==> src/rtl/btn_step_counter_pkg.sv <==
// Shared types and constants for the push-button step counter and the
// OLED colour logic that consumes its match flag.
package btn_step_counter_pkg;

  typedef enum logic [1:0] {
    ST_IDLE,
    ST_LOCK_P,
    ST_HELD,
    ST_LOCK_R
  } ch_state_e;

  localparam int unsigned DEF_TICK_DIV      = 100000;
  localparam int unsigned DEF_LOCKOUT_TICKS = 200;

  // RGB565 colours for the match indicator on the OLED renderer
  localparam logic [15:0] COLOR_MATCH    = 16'h07E0;
  localparam logic [15:0] COLOR_NO_MATCH = 16'hF800;
  localparam logic [15:0] COLOR_BG       = 16'h0000;

  function automatic int unsigned step_value(input int unsigned cur,
                                             input logic        down,
                                             input int unsigned modulus);
    if (down) begin
      return (cur == 0) ? modulus - 1 : cur - 1;
    end
    return (cur == modulus - 1) ? 0 : cur + 1;
  endfunction

endpackage

==> src/rtl/btn_step_counter_channel.sv <==
// One button channel: 2-FF synchroniser, press/release lockout FSM with
// optional auto-repeat, and the modulo step counter.
module btn_channel
  import btn_step_counter_pkg::*;
#(
  parameter int unsigned CNT_W         = 3,
  parameter int unsigned MODULUS       = 6,
  parameter int unsigned LOCKOUT_TICKS = DEF_LOCKOUT_TICKS,
  parameter int unsigned REPEAT_TICKS  = 0
) (
  input  logic             clk,
  input  logic             rst_n,
  input  logic             tick,
  input  logic             btn,
  input  logic             dir,
  input  logic             clr,
  output logic [CNT_W-1:0] count,
  output logic             step_pulse,
  output logic             held
);

  localparam int unsigned TMR_W = $clog2(LOCKOUT_TICKS + 1);
  localparam int unsigned REP_W = (REPEAT_TICKS > 1) ? $clog2(REPEAT_TICKS) : 1;
  localparam logic [TMR_W-1:0] TMR_LOAD = TMR_W'(LOCKOUT_TICKS);
  localparam logic [TMR_W-1:0] TMR_ONE  = TMR_W'(1);
  localparam logic [REP_W-1:0] REP_LAST = REP_W'(REPEAT_TICKS - 1);

  ch_state_e        state_q, state_d;
  logic [1:0]       sync_q, sync_d;
  logic [TMR_W-1:0] timer_q, timer_d;
  logic [REP_W-1:0] rep_q, rep_d;
  logic [CNT_W-1:0] count_q, count_d;
  logic             step_pulse_q, step_pulse_d;
  logic             held_q, held_d;
  logic             btn_s;
  logic             step;

  assign btn_s = sync_q[1];

  always_comb begin
    sync_d  = {sync_q[0], btn};
    state_d = state_q;
    timer_d = timer_q;
    rep_d   = rep_q;
    step    = 1'b0;
    unique case (state_q)
      ST_IDLE: begin
        if (btn_s) begin
          step    = 1'b1;
          timer_d = TMR_LOAD;
          state_d = ST_LOCK_P;
        end
      end
      ST_LOCK_P: begin
        // Transition happens on the tick that would take the timer to zero
        if (tick) begin
          if (timer_q == TMR_ONE) begin
            rep_d = '0;
            if (btn_s) begin
              state_d = ST_HELD;
            end else begin
              state_d = ST_LOCK_R;
              timer_d = TMR_LOAD;
            end
          end else begin
            timer_d = timer_q - TMR_ONE;
          end
        end
      end
      ST_HELD: begin
        if (!btn_s) begin
          state_d = ST_LOCK_R;
          timer_d = TMR_LOAD;
        end else if ((REPEAT_TICKS != 0) && tick) begin
          if (rep_q == REP_LAST) begin
            step  = 1'b1;
            rep_d = '0;
          end else begin
            rep_d = rep_q + REP_W'(1);
          end
        end
      end
      ST_LOCK_R: begin
        if (tick) begin
          if (timer_q == TMR_ONE) begin
            state_d = ST_IDLE;
          end else begin
            timer_d = timer_q - TMR_ONE;
          end
        end
      end
      default: state_d = ST_IDLE;
    endcase

    count_d = count_q;
    if (clr) begin
      count_d = '0;
    end else if (step) begin
      count_d = CNT_W'(step_value(int'(count_q), dir, MODULUS));
    end
    step_pulse_d = step;
    held_d       = (state_d == ST_HELD);
  end

  always_ff @(posedge clk or negedge rst_n) begin
    if (!rst_n) begin
      state_q      <= ST_IDLE;
      sync_q       <= '0;
      timer_q      <= '0;
      rep_q        <= '0;
      count_q      <= '0;
      step_pulse_q <= 1'b0;
      held_q       <= 1'b0;
    end else begin
      state_q      <= state_d;
      sync_q       <= sync_d;
      timer_q      <= timer_d;
      rep_q        <= rep_d;
      count_q      <= count_d;
      step_pulse_q <= step_pulse_d;
      held_q       <= held_d;
    end
  end

  assign count      = count_q;
  assign step_pulse = step_pulse_q;
  assign held       = held_q;

endmodule

==> src/rtl/btn_step_counter.sv <==
// Multi-channel push-button step counter: shared lockout tick divider,
// N_CH button channels and a registered all-channels-equal flag.
module btn_step_counter
  import btn_step_counter_pkg::*;
#(
  parameter int unsigned N_CH          = 3,
  parameter int unsigned CNT_W         = 3,
  parameter int unsigned MODULUS       = 6,
  parameter int unsigned TICK_DIV      = DEF_TICK_DIV,
  parameter int unsigned LOCKOUT_TICKS = DEF_LOCKOUT_TICKS,
  parameter int unsigned REPEAT_TICKS  = 0
) (
  input  logic                   CLK,
  input  logic                   RESETn,
  input  logic [N_CH-1:0]        btn,
  input  logic [N_CH-1:0]        dir,
  input  logic                   clr_all,
  output logic [N_CH*CNT_W-1:0]  count,
  output logic [N_CH-1:0]        step_pulse,
  output logic [N_CH-1:0]        held,
  output logic                   all_equal,
  output logic [CNT_W-1:0]       match_val
);

  localparam int unsigned DIV_W = $clog2(TICK_DIV);
  localparam logic [DIV_W-1:0] DIV_LAST = DIV_W'(TICK_DIV - 1);

  logic [DIV_W-1:0] div_q, div_d;
  logic             tick;
  logic             all_equal_q, all_equal_d;
  logic [CNT_W-1:0] match_val_q, match_val_d;

  always_comb begin
    tick  = (div_q == DIV_LAST);
    div_d = tick ? '0 : div_q + DIV_W'(1);
  end

  for (genvar g = 0; g < N_CH; g++) begin : g_ch
    btn_channel #(
      .CNT_W         (CNT_W),
      .MODULUS       (MODULUS),
      .LOCKOUT_TICKS (LOCKOUT_TICKS),
      .REPEAT_TICKS  (REPEAT_TICKS)
    ) u_channel (
      .clk        (CLK),
      .rst_n      (RESETn),
      .tick       (tick),
      .btn        (btn[g]),
      .dir        (dir[g]),
      .clr        (clr_all),
      .count      (count[g*CNT_W +: CNT_W]),
      .step_pulse (step_pulse[g]),
      .held       (held[g])
    );
  end

  always_comb begin
    all_equal_d = 1'b1;
    for (int unsigned i = 1; i < N_CH; i++) begin
      if (count[i*CNT_W +: CNT_W] != count[CNT_W-1:0]) begin
        all_equal_d = 1'b0;
      end
    end
    match_val_d = count[CNT_W-1:0];
  end

  always_ff @(posedge CLK or negedge RESETn) begin
    if (!RESETn) begin
      div_q       <= '0;
      all_equal_q <= 1'b1;
      match_val_q <= '0;
    end else begin
      div_q       <= div_d;
      all_equal_q <= all_equal_d;
      match_val_q <= match_val_d;
    end
  end

  assign all_equal = all_equal_q;
  assign match_val = match_val_q;

endmodule
==> config.mk <==
export PLATFORM = asap7
export DESIGN_NAME = btn_step_counter
export DESIGN_NICKNAME = d
export VERILOG_FILES = /design/src/rtl/btn_step_counter_pkg.sv /design/src/rtl/btn_step_counter_channel.sv /design/src/rtl/btn_step_counter.sv
export SDC_FILE = /design/constraint.sdc
export NUM_CORES = 1
export LEC_CHECK = 0
export BUFFER_PORTS_ARGS = -buffer_cell BUFx2_ASAP7_75t_R
export CAP_MARGIN = 30
export CORE_MARGIN = 1
export CORE_UTILIZATION = 38
export CORNER = TC
export DETAILED_ROUTE_END_ITERATION = 12
export HOLD_SLACK_MARGIN = 8.0
export PLACE_DENSITY = 0.63
export SYNTH_ARGS = -nofsm -noshare
export SYNTH_HDL_FRONTEND = slang
export SYNTH_SLANG_ARGS = --single-unit
==> constraint.sdc <==
# times in ps, capacitances in fF
create_clock -name CLK -period 330 [get_ports CLK]
set_input_delay 16.5 -clock CLK [delete_from_list [all_inputs] [get_ports CLK]]
set_output_delay 16.5 -clock CLK [all_outputs]
set_load 1 [all_outputs]
Yosys cells after proc, flatten, opt, wreduce, memory -nomap -nowiden
Index checks and enable logic that the tools add are counted.
{"block": "totals", "wordCells": 157, "ff_bits": 72, "in_bits": 9}
{"block": "classes", "eq_ne": 33, "reduce_logical": 12, "add_sub_neg": 10, "n_mux": 81}
{"op": "8-bit 2-to-1 mux", "count": 18}
{"op": "8-bit one-hot mux with 4 select lines", "count": 3}
{"op": "3-bit 2-to-1 mux", "count": 18}
{"op": "2-bit 2-to-1 mux", "count": 18}
{"op": "8-bit by 1-bit == test with 1-bit output, second input constant", "count": 3}
{"op": "2-bit one-hot mux with 4 select lines", "count": 3}
{"op": "8-bit by 1-bit subtractor with 8-bit output, second input constant", "count": 3}
{"op": "1-bit 2-to-1 mux", "count": 20}
{"op": "2-bit == test, second input constant", "count": 9}
{"op": "17-bit by 1-bit adder with 17-bit output, second input constant", "count": 1}
{"op": "17-bit == test, second input constant", "count": 1}
{"op": "17-bit 2-to-1 mux", "count": 1}
{"op": "2-bit != test, second input constant", "count": 7}
{"op": "4-bit AND reduction", "count": 3}
{"op": "2-bit by 1-bit != test with 1-bit output, second input constant", "count": 5}
{"op": "3-bit by 1-bit adder with 3-bit output, second input constant", "count": 3}
{"op": "3-bit == test, second input constant", "count": 3}
{"op": "3-bit logical NOT", "count": 3}
{"op": "3-bit by 1-bit subtractor with 3-bit output, second input constant", "count": 3}
{"op": "2-bit by 1-bit == test with 1-bit output, second input constant", "count": 3}
{"op": "2-bit logical NOT", "count": 3}
{"op": "3-bit != test", "count": 2}
{"op": "2-bit nonzero test", "count": 3}

Depth between registers and ports, before layout
Gate-level depths: netlist of run 1.
{"block": "logic_depth", "word_depth": 7, "depth_mapped": 6, "mapped_depth_nobuf": 5}

By module
Synthesis of run 1 repeated with hierarchy kept, for this count alone.
{"block": "hier_totals", "hier_cells": 455, "area_unflattened_um2": 63.554}
{"module": "btn_channel at g_ch[1].u_channel ...", "cells_each": 127, "area_each_um2": 16.986, "seq_area_each_um2": 6.444, "n_inst": 2}
{"module": "btn_channel at g_ch[0].u_channel", "cells_each": 115, "area_each_um2": 15.309, "seq_area_each_um2": 6.444, "n_inst": 1}
{"module": "btn_step_counter", "cells_each": 86, "area_each_um2": 14.274, "seq_area_each_um2": 7.961, "n_inst": 1}

Least setup slack after synthesis of run 1
OpenSTA, ideal clock, no wires.
{"block": "synth_path", "path_kind": "reg-to-reg", "startpoint": "register div_q[9]", "endpoint": "register g_ch[0].u_channel.timer_q[6]", "t_required_ps": 310.1, "setup_slack_ps": 15.7, "setup_ps": 19.9, "arrival_time_ps": 294.4, "period_less_slack_ps": 314.3, "path_stages_with_launch": 6, "path_cell_list": "DFFASRHQNx1 > OR2x2 > OR5x1 > OR5x2 > NAND3x2 > OA211x2"}
{"block": "synth_via", "elab_chain_cells": 3}
{"element": "start, declared", "line": "btn_step_counter.sv:28", "source": "logic [DIV_W-1:0] div_q, div_d;"}
{"element": "start signal, assigned", "line": "btn_step_counter.sv:73", "source": "div_q <= div_d;"}
{"element": "17-bit == test (*)", "line": "btn_step_counter.sv:34", "source": "tick = (div_q == DIV_LAST);"}
{"element": "2-bit by 1-bit != test with 1-bit output (no line)"}
{"element": "4-bit AND reduction (no line) (*)"}
{"element": "end signal, assigned", "line": "btn_step_counter_channel.sv:117", "source": "timer_q <= timer_d;"}
{"element": "end, declared", "line": "btn_step_counter_channel.sv:30", "source": "logic [TMR_W-1:0] timer_q, timer_d;"}
Every way passes the cells marked *; elsewhere a longest branch is shown, timed or not.
A chain may end at the register's enable or synchronous reset.

Worst setup path after layout of run 1
{"block": "layout_path", "startpoint": "register div_q[5]", "endpoint": "register g_ch[2].u_channel.timer_q[1]"}
{"block": "layout_via", "elab_chain_cells": 3}
{"element": "17-bit == test (*)", "line": "btn_step_counter.sv:34"}
{"element": "2-bit != test (no line)"}
{"element": "4-bit AND reduction (no line) (*)"}
{"element": "end signal, assigned", "line": "btn_step_counter_channel.sv:117"}
{"element": "end, declared", "line": "btn_step_counter_channel.sv:30"}
Marks and branches as above.

==> results of run 1 <==
==> power breakdown <==
part           total, mW  switching [mW]  internal, mW  leakage [nW]
clock network      0.170          0.0870        0.0825          1.98
logic             0.0850          0.0470        0.0380          44.9
registers          0.183         0.00912         0.174          11.2
==> per-stage QoR <==
| stage | utilization, % | setup WS (ps) |
|---|---|---|
| finish | 45.0 | 14.1 |
| CTS | 44.9 | 16.0 |
| global route | 45.0 | 3.69 |
| global placement | 43.1 | 26.3 |
| detailed placement | 43.1 | 19.8 |
| floorplan | - | 15.7 |
==> path summary, 6_finish.rpt <==
path | cells after the start | to
max reg2reg | 5 | g_ch[2].u_channel.timer_q[1]$_DFFE_PN0P_
min in group asynchronous | 5 | g_ch[2].u_channel.step_pulse$_DFF_PN0_
min | 4 | g_ch[0].u_channel.count[1]$_DFFE_PN0P_
max in group asynchronous | 5 | all_equal$_DFF_PN1_
max | 5 | g_ch[2].u_channel.timer_q[1]$_DFFE_PN0P_
min reg2reg | 1 | g_ch[2].u_channel.sync_q[1]$_DFF_PN0_
==> timing repair <==
item / in CTS / in global routing
setup endpoints to repair: 0 / 0
endpoints found under the hold margin: 35 / 1
hold buffers: 18 / 1
==> flip-flops by register name, indices dropped and copies added (netlist names) <==
register / flops
all_equal: 1
g_ch.u_channel.held: 3
match_val: 3
g_ch.u_channel.count: 9
g_ch.u_channel.sync_q: 6
div_q: 17
g_ch.u_channel.state_q: 6
g_ch.u_channel.timer_q: 24
g_ch.u_channel.step_pulse: 3
==> placed cells by master, fill, tap and decap left out, types with 6 or more instances in the layout <==
| cell | Yosys | layout |
|---|---|---|
| DFFASRHQNx1 | 72 | 72 |
| TIEHIx1 | 1 | 72 |
| INVx1 | 65 | 65 |
| BUFx2 | 21 | 48 |
| AND3x1 | 29 | 29 |
| AND2x2 | 23 | 23 |
| BUFx3 | 2 | 22 |
| NAND2x1 | 20 | 20 |
| AO21x1 | 20 | 20 |
| AND4x1 | 15 | 15 |
| OAI21x1 | 15 | 15 |
| OR3x1 | 15 | 15 |
| OA21x2 | 14 | 14 |
| NOR2x1 | 13 | 13 |
| OR4x1 | 10 | 10 |
| OR5x1 | 10 | 10 |
| XNOR2x2 | 9 | 9 |
| OR2x2 | 9 | 9 |
| OA211x2 | 9 | 9 |
| BUFx4 | 0 | 9 |
| XOR2x2 | 8 | 8 |
| AND5x1 | 7 | 7 |
| OAI22x1 | 7 | 7 |
| AO221x1 | 7 | 7 |
| AOI211x1 | 6 | 6 |
==> cells by family after synthesis <==
kind of cell	after synthesis	synth area share [%]
and+or+nand+nor	162	25.4
AOI/OAI and AO/OA	91	17.7
buffers and inverters	91	8.05
DFF	72	44.0
xor gates and xnor gates	18	4.68
other	1	0.0706
==> tightest hold or removal path, stage by stage <==
cell	delay, ps
BUFx2	19
OA211x2	28
OAI22x1	8
AND2x2	18
==> final cells by class <==
cell class	instances	area, sq um
clock inverter	2	0.146
sequential	72	27.3
tie	72	3.15
tap	94	2.74
inverter	65	2.84
multi-input combinational	271	29.7
clock buffer	13	1.47
fill	828	89.0
timing repair buffer	69	5.42
==> metal layers <==
layer	vias to the layer above	global-route usage [%]	wire length, um
M2	2402	14.7	427
M7	-	0	0
M1	1693	-	-
M3	180	14.0	585
M6	0	0	0
M5	0	2.48	33
M4	33	1.64	71
==> flow_metrics.py, run 1 <==
metrics = {
    "status": {
        "status": "finished clean",
    },
    "route": {
        "avgRoutedWirePerCell_um": 1.70,
        "drt_pass1_iterations": 3,
        "wl_mm": 1.12,
        "final_antenna_net_count": 0,
        "first_iter_violations": 77,
        "via_count": 4308,
        "drc_errors": 0,
        "viasPerCell": 6.55,
    },
    "pwr": {
        "power.total_mw": 0.438,
        "cellPowerDensity_nw_per_um2": 6020,
        "leakagePower_nw": 58.1,
        "ir_drop_mv": 1.78,
    },
    "setup_path": {
        "path_cells": "AND2x2, AND5x1, AND3x1, AOI211x1, AO221x1",
        "slowest_stage": "DFFASRHQNx1",
        "endpoint_kind": "register",
        "startpoint": "div_q[5]$_DFF_PN0_",
        "worstPathArrival_ps": 373,
        "crit_family": "simple AND/OR/NAND/NOR gates",
        "cp_slowest_stage_delay_ps": 80,
        "critPathKind": "reg -> reg",
        "worstPathRequired_ps": 387,
        "reg2reg_from": "div_q[5]$_DFF_PN0_",
        "r2r_slack_ps": 14,
        "worstPathMaxFanout": 8,
        "worst-path-buf-inv": 0,
        "critPathLaunchType": "register",
    },
    "cts": {
        "cts-resized-gates": 0,
        "cts_tree": "built",
        "cts_buffer_depth": 2,
        "cts-root-buf": "BUFx4",
        "cts_inserted_buffers": 9,
        "clk_latency_ps": 63,
        "htree_num_levels": 3,
        "cts.sinks": 72,
        "cts_post_setup_buffers_inserted": 0,
        "path_clk_slew_ps": 22,
    },
    "die": {
        "ioPinCount": 28,
        "core_area_sq_um": 162,
        "die_y_um": 14.8,
        "num_rows": 47,
        "start_util_pct": 38.3,
        "dieArea_sq_um": 218,
        "die_x_um": 14.8,
    },
    "logic_synthesis": {
        "synth-seq-cells": 72,
        "synth_common_cells": "DFFASRHQNx1, INVx1, AND3x1",
        "yosysMostFrequentCell": "DFFASRHQNx1",
        "synth_area_sq_um": 62.0,
        "synth_async_sr_flop_share_pct": 100,
        "synth-main-ff-cell": "DFFASRHQNx1",
        "yosys_warnings": 1,
        "synth.distinct_cells": 43,
        "yosysTopAreaCell": "DFFASRHQNx1",
        "synth.area.top_cells": "DFFASRHQNx1, INVx1, AND3x1",
        "yosysSeqAreaShare_pct": 44.0,
        "avgSynthCellArea_sq_um": 0.142,
        "yosys.area.top_type_share_pct": 44.0,
        "synthCells": 435,
    },
    "place": {
        "routabilityCongestion": 0.542,
        "placed_cells": 624,
        "hpwl_um": 831,
        "io_buffers": 27,
        "dpl_cell_area_sq_um": 69.7,
    },
    "hold_path": {
        "min_path_type": "in -> reg",
        "hp-start": "dir[0]",
    },
    "timing": {
        "fmax_ghz": 3.17,
        "fin_crit_sh_pct": 95.7,
        "slew_headroom_pct": 65.2,
        "tns_ps": 0,
        "rsz0062_at_grt": "false",
        "fin_skew_ps": 3.94,
        "hold_ws_ps": 11.0,
        "fin_crit_ps": 316,
        "worst_pin_slew_ps": 112,
        "setup_viol": 0,
        "slew_violations": 0,
        "hold_viol": 0,
    },
    "cells_and_area": {
        "n_antenna_cell": 0,
        "final_layout_size_suffix_gt1_share_pct": 29.6,
        "stdcell_count": 658,
        "stdcell_area_sq_um": 72.7,
        "nNetsFinal": 569,
        "layout-area-overhead-vs-synth_pct": 17.3,
    },
    "grt": {
        "gr-total-overflow": 0,
        "grt_pass1_wl_mm": 1.89,
        "grt_pass1_vias": 4102,
        "track_usage_pct": 6.72,
        "grt_max_degree": 50,
    },
    "flow_run": {
        "drv_cap": 0,
    },
}
Note: power is estimated with default switching activity, not from simulation.
==> inputs of run 2 (changes only) <==
- CORE_UTILIZATION: 38 -> 55
- CTS_CLUSTER_SIZE: default -> 30
- PLACE_DENSITY: 0.63 -> 0.83
==> run 2 against run 1 <==
Register-to-register slack about the same; sequential power about the same; hold slack better by 3.3 ps; clock skew up 2.7 ps; critical path depth unchanged; wire length down 3.9%.
==> flow_metrics.py, run 2 (synthesis gave the netlist of run 1 again) <==
metrics = {
    "cts": {
        "cts_buffer_depth": 2,
        "cts.sinks": 72,
        "cts-resized-gates": 0,
        "htree_num_levels": 3,
        "cts-root-buf": "BUFx2",
        "cts_tree": "built",
        "cts_inserted_buffers": 9,
        "cts_post_setup_buffers_inserted": 0,
        "clk_latency_ps": 64,
        "path_clk_slew_ps": 35,
    },
    "die": {
        "ioPinCount": 28,
        "core_area_sq_um": 111,
        "die_x_um": 12.6,
        "num_rows": 39,
        "dieArea_sq_um": 159,
        "die_y_um": 12.6,
        "start_util_pct": 55.6,
    },
    "cells_and_area": {
        "largest_register_ffs": 24,
        "multiInputGateArea_sq_um": 29.7,
        "layout_common_cells": "DFFASRHQNx1, TIEHIx1, INVx1, BUFx2, AND3x1",
        "stdcell_count": 645,
        "regArea_sq_um": 27.3,
        "layout-area-overhead-vs-synth_pct": 16.8,
        "nNetsFinal": 572,
        "nFillCells": 550,
        "utilization_pct": 65.0,
        "n_antenna_cell": 0,
        "regMostFlops": "g_ch.u_channel.timer_q",
        "final_layout_size_suffix_gt1_share_pct": 30.0,
    },
    "setup_path": {
        "path_cells": "OR2x2, OR5x1, OR5x2, NAND3x2, OA211x2",
        "worstPathMaxFanout": 7,
        "worstReg2RegEnd": "g_ch[0].u_channel.timer_q[6]$_DFFE_PN0P_",
        "cp_slowest_stage_delay_ps": 73,
        "critPathKind": "reg -> reg",
        "worstPathArrival_ps": 363,
        "worstPathRequired_ps": 378,
        "slowest_stage": "OR5x2",
        "r2r_slack_ps": 15,
        "endpoint_kind": "register",
        "critPathLaunchType": "register",
        "reg2reg_from": "div_q[9]$_DFF_PN0_",
        "rr_worst_depth": 5,
    },
    "flow_run": {
        "drv_cap": 0,
    },
    "route": {
        "drt_pass1_iterations": 4,
        "avgRoutedWirePerCell_um": 1.67,
        "wl_mm": 1.07,
        "via_count": 4425,
        "final_antenna_net_count": 0,
        "drc_errors": 0,
        "first_iter_violations": 154,
        "viasPerCell": 6.86,
    },
    "timing": {
        "rsz0062_at_grt": "false",
        "hold_ws_ps": 14.3,
        "slew_violations": 0,
        "slew_headroom_pct": 52.1,
        "fin_crit_ps": 315,
        "setup_viol": 0,
        "fin_crit_sh_pct": 95.5,
        "fin_skew_ps": 6.64,
        "hold_viol": 0,
        "worst_pin_slew_ps": 153,
        "tns_ps": 0,
        "fmax_ghz": 3.17,
    },
    "grt": {
        "grt_max_degree": 38,
        "track_usage_pct": 8.57,
        "grt_pass1_wl_mm": 1.86,
        "gr-total-overflow": 0,
        "grt_pass1_vias": 4071,
    },
    "place": {
        "io_buffers": 27,
        "hpwl_um": 798,
        "placed_cells": 606,
        "routabilityCongestion": 0.557,
    },
    "pwr": {
        "cellPowerDensity_nw_per_um2": 5950,
        "ir_drop_mv": 2.51,
        "leakagePower_nw": 58.1,
    },
    "status": {
        "status": "finished clean",
    },
    "hold_path": {
        "min_path_type": "in -> async",
    },
}
## run 2: cell types whose count changed in the layout (fill, tap and decap cells not counted), sizes merged
cell	previous run	this run
INV	67	66
BUF	82	86
## run 2: critical path: cells and delay by family (launching register included)
family          cells  cell delay (ps)
simple gates        4              199
flops               1               66
compound gates      1               33
## run 2: metrics by stage
step,power [mW],area [sq um],worst slack [ps]
after global placement,0.265,69.1,27.5
final,0.431,72.4,14.8
after CTS,0.431,72.3,16.5
after floorplan,0.250,65.1,15.7
after global routing,0.446,72.4,10.2
after detailed placement,0.266,69.1,22.2
## run 2: final cells by class
cell class	instances	area share [%]
Tap cell	78	3.14
Clock buffer	14	2.09
Tie cell	72	4.35
Inverter	65	3.93
Multi-Input combinational cell	271	41.0
Sequential cell	72	37.7
Clock inverter	1	0.101
Timing Repair Buffer	72	7.75
## run 2: what timing repair did
| item | CTS | global route |
|---|---|---|
| hold buffers | 23 | 1 |
| setup endpoints to repair | 0 | 0 |
| hold endpoints to repair | 47 | 1 |
## run 2: per-layer routing
metal	wire (um)	vias up	GRT usage (%)
M7	0	-	0
M5	24	0	2.75
M4	90	26	1.75
M2	379	2467	19.3
M3	579	233	18.1
M1	-	1699	-
M6	0	0	0
## run 2: where the power goes
part	internal (mW)	switching, mW
registers	0.174	0.0122
clock network	0.0794	0.0859
logic	0.0365	0.0434
total	0.289	0.142
## run 2: how the worst max path moves through the flow
stage / from / end / slack, ps / depth (start not counted)
6_report: div_q[9]$_DFF_PN0_ / g_ch[0].u_channel.timer_q[6]$_DFFE_PN0P_ / 15 / 5
5_1_grt: div_q[9]$_DFF_PN0_ / g_ch[0].u_channel.timer_q[6]$_DFFE_PN0P_ / 10 / 5
4_1_cts: div_q[9]$_DFF_PN0_ / g_ch[0].u_channel.timer_q[6]$_DFFE_PN0P_ / 17 / 5
3_5_place_dp: div_q[9]$_DFF_PN0_ / g_ch[0].u_channel.timer_q[6]$_DFFE_PN0P_ / 22 / 5
3_3_place_gp: div_q[9]$_DFF_PN0_ / g_ch[0].u_channel.timer_q[6]$_DFFE_PN0P_ / 28 / 5
2_1_floorplan: div_q[9]$_DFF_PN0_ / g_ch[0].u_channel.timer_q[6]$_DFFE_PN0P_ / 16 / 5
==> inputs of run 3 (changes only) <==
- REMOVE_ABC_BUFFERS: default -> 1
==> run 3 against run 2 <==
Critical path depth unchanged; largest cell class unchanged; sequential share of layout area about the same; clock skew increased by 0.98 ps; wire length decreased by 0.37%; register-to-register slack about the same; flip-flop and latch count unchanged; combinational power increased by 2%; design area increased by 0.12%; cell count increased by 0.47%.
==> flow_metrics.py, run 3 (synthesis gave the netlist of run 1 again) <==
metrics = {
    "cells_and_area": {
        "largest_register_ffs": 24,
        "nFillCells": 547,
        "final_layout_size_suffix_gt1_share_pct": 30.4,
        "n_antenna_cell": 0,
        "layout-area-overhead-vs-synth_pct": 17.0,
        "stdcell_count": 648,
        "stdcell_area_sq_um": 72.5,
        "utilization_pct": 65.1,
        "multiInputGateArea_sq_um": 29.7,
        "regMostFlops": "g_ch.u_channel.timer_q",
        "layout_common_cells": "DFFASRHQNx1, TIEHIx1, INVx1, BUFx2, AND3x1",
        "regArea_sq_um": 27.3,
        "nNetsFinal": 574,
    },
    "place": {
        "routabilityCongestion": 0.556,
        "dpl_cell_area_sq_um": 69.2,
        "placed_cells": 607,
        "hpwl_um": 792,
        "io_buffers": 27,
    },
    "flow_run": {
        "drv_cap": 0,
    },
    "setup_path": {
        "endpoint_kind": "register",
        "cp_slowest_stage_delay_ps": 83,
        "worstPathRequired_ps": 391,
        "crit_family": "simple AND/OR/NAND/NOR gates",
        "worst-path-buf-inv": 0,
        "critPathKind": "reg -> reg",
        "worstPathMaxFanout": 8,
        "path_cells": "OR4x1, NOR2x1, AND3x1, AOI211x1, AO221x1",
        "worstPathArrival_ps": 377,
        "critPathLaunchType": "register",
        "slowest_stage": "DFFASRHQNx1",
    },
    "cts": {
        "cts-root-buf": "BUFx2",
        "cts_inserted_buffers": 9,
        "path_clk_slew_ps": 42,
        "cts_tree": "built",
        "htree_num_levels": 3,
        "clk_latency_ps": 67,
        "cts_buffer_depth": 2,
        "cts.sinks": 72,
    },
    "grt": {
        "track_usage_pct": 8.27,
        "gr-total-overflow": 0,
        "grt_pass1_wl_mm": 1.79,
        "grt_pass1_vias": 4050,
        "grt_max_degree": 46,
    },
    "die": {
        "start_util_pct": 55.6,
        "dieArea_sq_um": 159,
        "die_x_um": 12.6,
        "ioPinCount": 28,
        "core_area_sq_um": 111,
        "die_y_um": 12.6,
        "num_rows": 39,
    },
    "timing": {
        "rsz0062_at_grt": "false",
        "fmax_ghz": 3.16,
        "hold_ws_ps": 13.3,
        "slew_headroom_pct": 62.3,
        "setup_viol": 0,
        "worst_pin_slew_ps": 120,
        "tns_ps": 0,
        "hold_viol": 0,
        "fin_skew_ps": 7.62,
        "fin_crit_sh_pct": 95.8,
        "fin_crit_ps": 316,
        "slew_violations": 0,
    },
    "pwr": {
        "share_seq_of_total_power_pct": 43.3,
        "pwr-share-comb_pct": 19.1,
        "leakagePower_nw": 58.2,
        "switchingPower_mw": 0.155,
        "p_clk_share_pct": 37.6,
        "intPower_mw": 0.271,
        "ir_drop_mv": 2.72,
        "p_sw_share_pct": 36.4,
        "cellPowerDensity_nw_per_um2": 5880,
    },
    "route": {
        "avgRoutedWirePerCell_um": 1.65,
        "drt_pass1_iterations": 5,
        "wl_mm": 1.07,
        "first_iter_violations": 139,
        "final_antenna_net_count": 0,
        "via_count": 4513,
        "drc_errors": 0,
        "viasPerCell": 6.96,
    },
    "status": {
        "status": "finished clean",
    },
    "hold_path": {
        "min_path_type": "in -> async",
    },
}
[run 3: changes by cell type in the layout (fill, tap and decap cells not counted)]
cell    previous run  this run
BUFx8              1         0
BUFx3             20        21
BUFx10             3         2
INVx3              1         2
INVx5              0         3
[run 3: layout make-up]
class	count	area share (%)
Clock inverter	5	0.623
Inverter	65	3.92
Timing Repair Buffer	74	7.96
Multi-Input combinational cell	271	40.9
Clock buffer	11	1.47
Sequential cell	72	37.6
Tap cell	78	3.14
Tie cell	72	4.34
[run 3: routing by layer]
layer  GRT usage [%]  wire length, um
M4              2.29               97
M5              1.96               23
M2              18.4              377
M7                 0                0
M3              17.7              571
M6                 0                0
[run 3: power by group through the flow]
stage / Sequential, mW / Combinational [mW] / Clock, mW
floorplan: 0.191 / 0.0573 / 0
global placement: 0.191 / 0.0740 / 0
detailed placement: 0.191 / 0.0755 / 0
CTS: 0.185 / 0.0803 / 0.160
global route: 0.185 / 0.0859 / 0.169
finish: 0.185 / 0.0814 / 0.160
[run 3: timing repair]
item	CTS	global route
setup buffers	0	0
gates resized for setup	0	0
hold buffers	22	3
endpoints found under the hold margin	39	3
[run 3: worst paths after layout]
| path | start | endpoint | slack, ps | cells past startpoint |
|---|---|---|---|---|
| min reg2reg | g_ch[1].u_channel.sync_q[0]$_DFF_PN0_ | g_ch[1].u_channel.sync_q[1]$_DFF_PN0_ | 41 | 1 |
| max | div_q[1]$_DFF_PN0_ | g_ch[2].u_channel.timer_q[2]$_DFFE_PN0P_ | 14 | 5 |
| min in group CLK | dir[2] | g_ch[2].u_channel.count[1]$_DFFE_PN0P_ | 18 | 5 |
| max reg2reg | div_q[1]$_DFF_PN0_ | g_ch[2].u_channel.timer_q[2]$_DFFE_PN0P_ | 14 | 5 |
| min | RESETn | g_ch[2].u_channel.timer_q[1]$_DFFE_PN0P_ | 13 | 5 |
| max in group asynchronous | RESETn | all_equal$_DFF_PN1_ | 232 | 5 |
[run 3: per-stage QoR]
step           power, mW  setup slack [ps]
2_1_floorplan      0.249             -8.21
5_1_grt            0.440              1.70
6_report           0.426              13.9
3_5_place_dp       0.266              22.2
3_3_place_gp       0.265              26.1
4_1_cts            0.425              14.8
[run 3: worst min-delay path, stage by stage]
cell,delay (ps)
BUFx2,13
BUFx2,15
BUFx2,16
BUFx2,20
BUFx6f,38
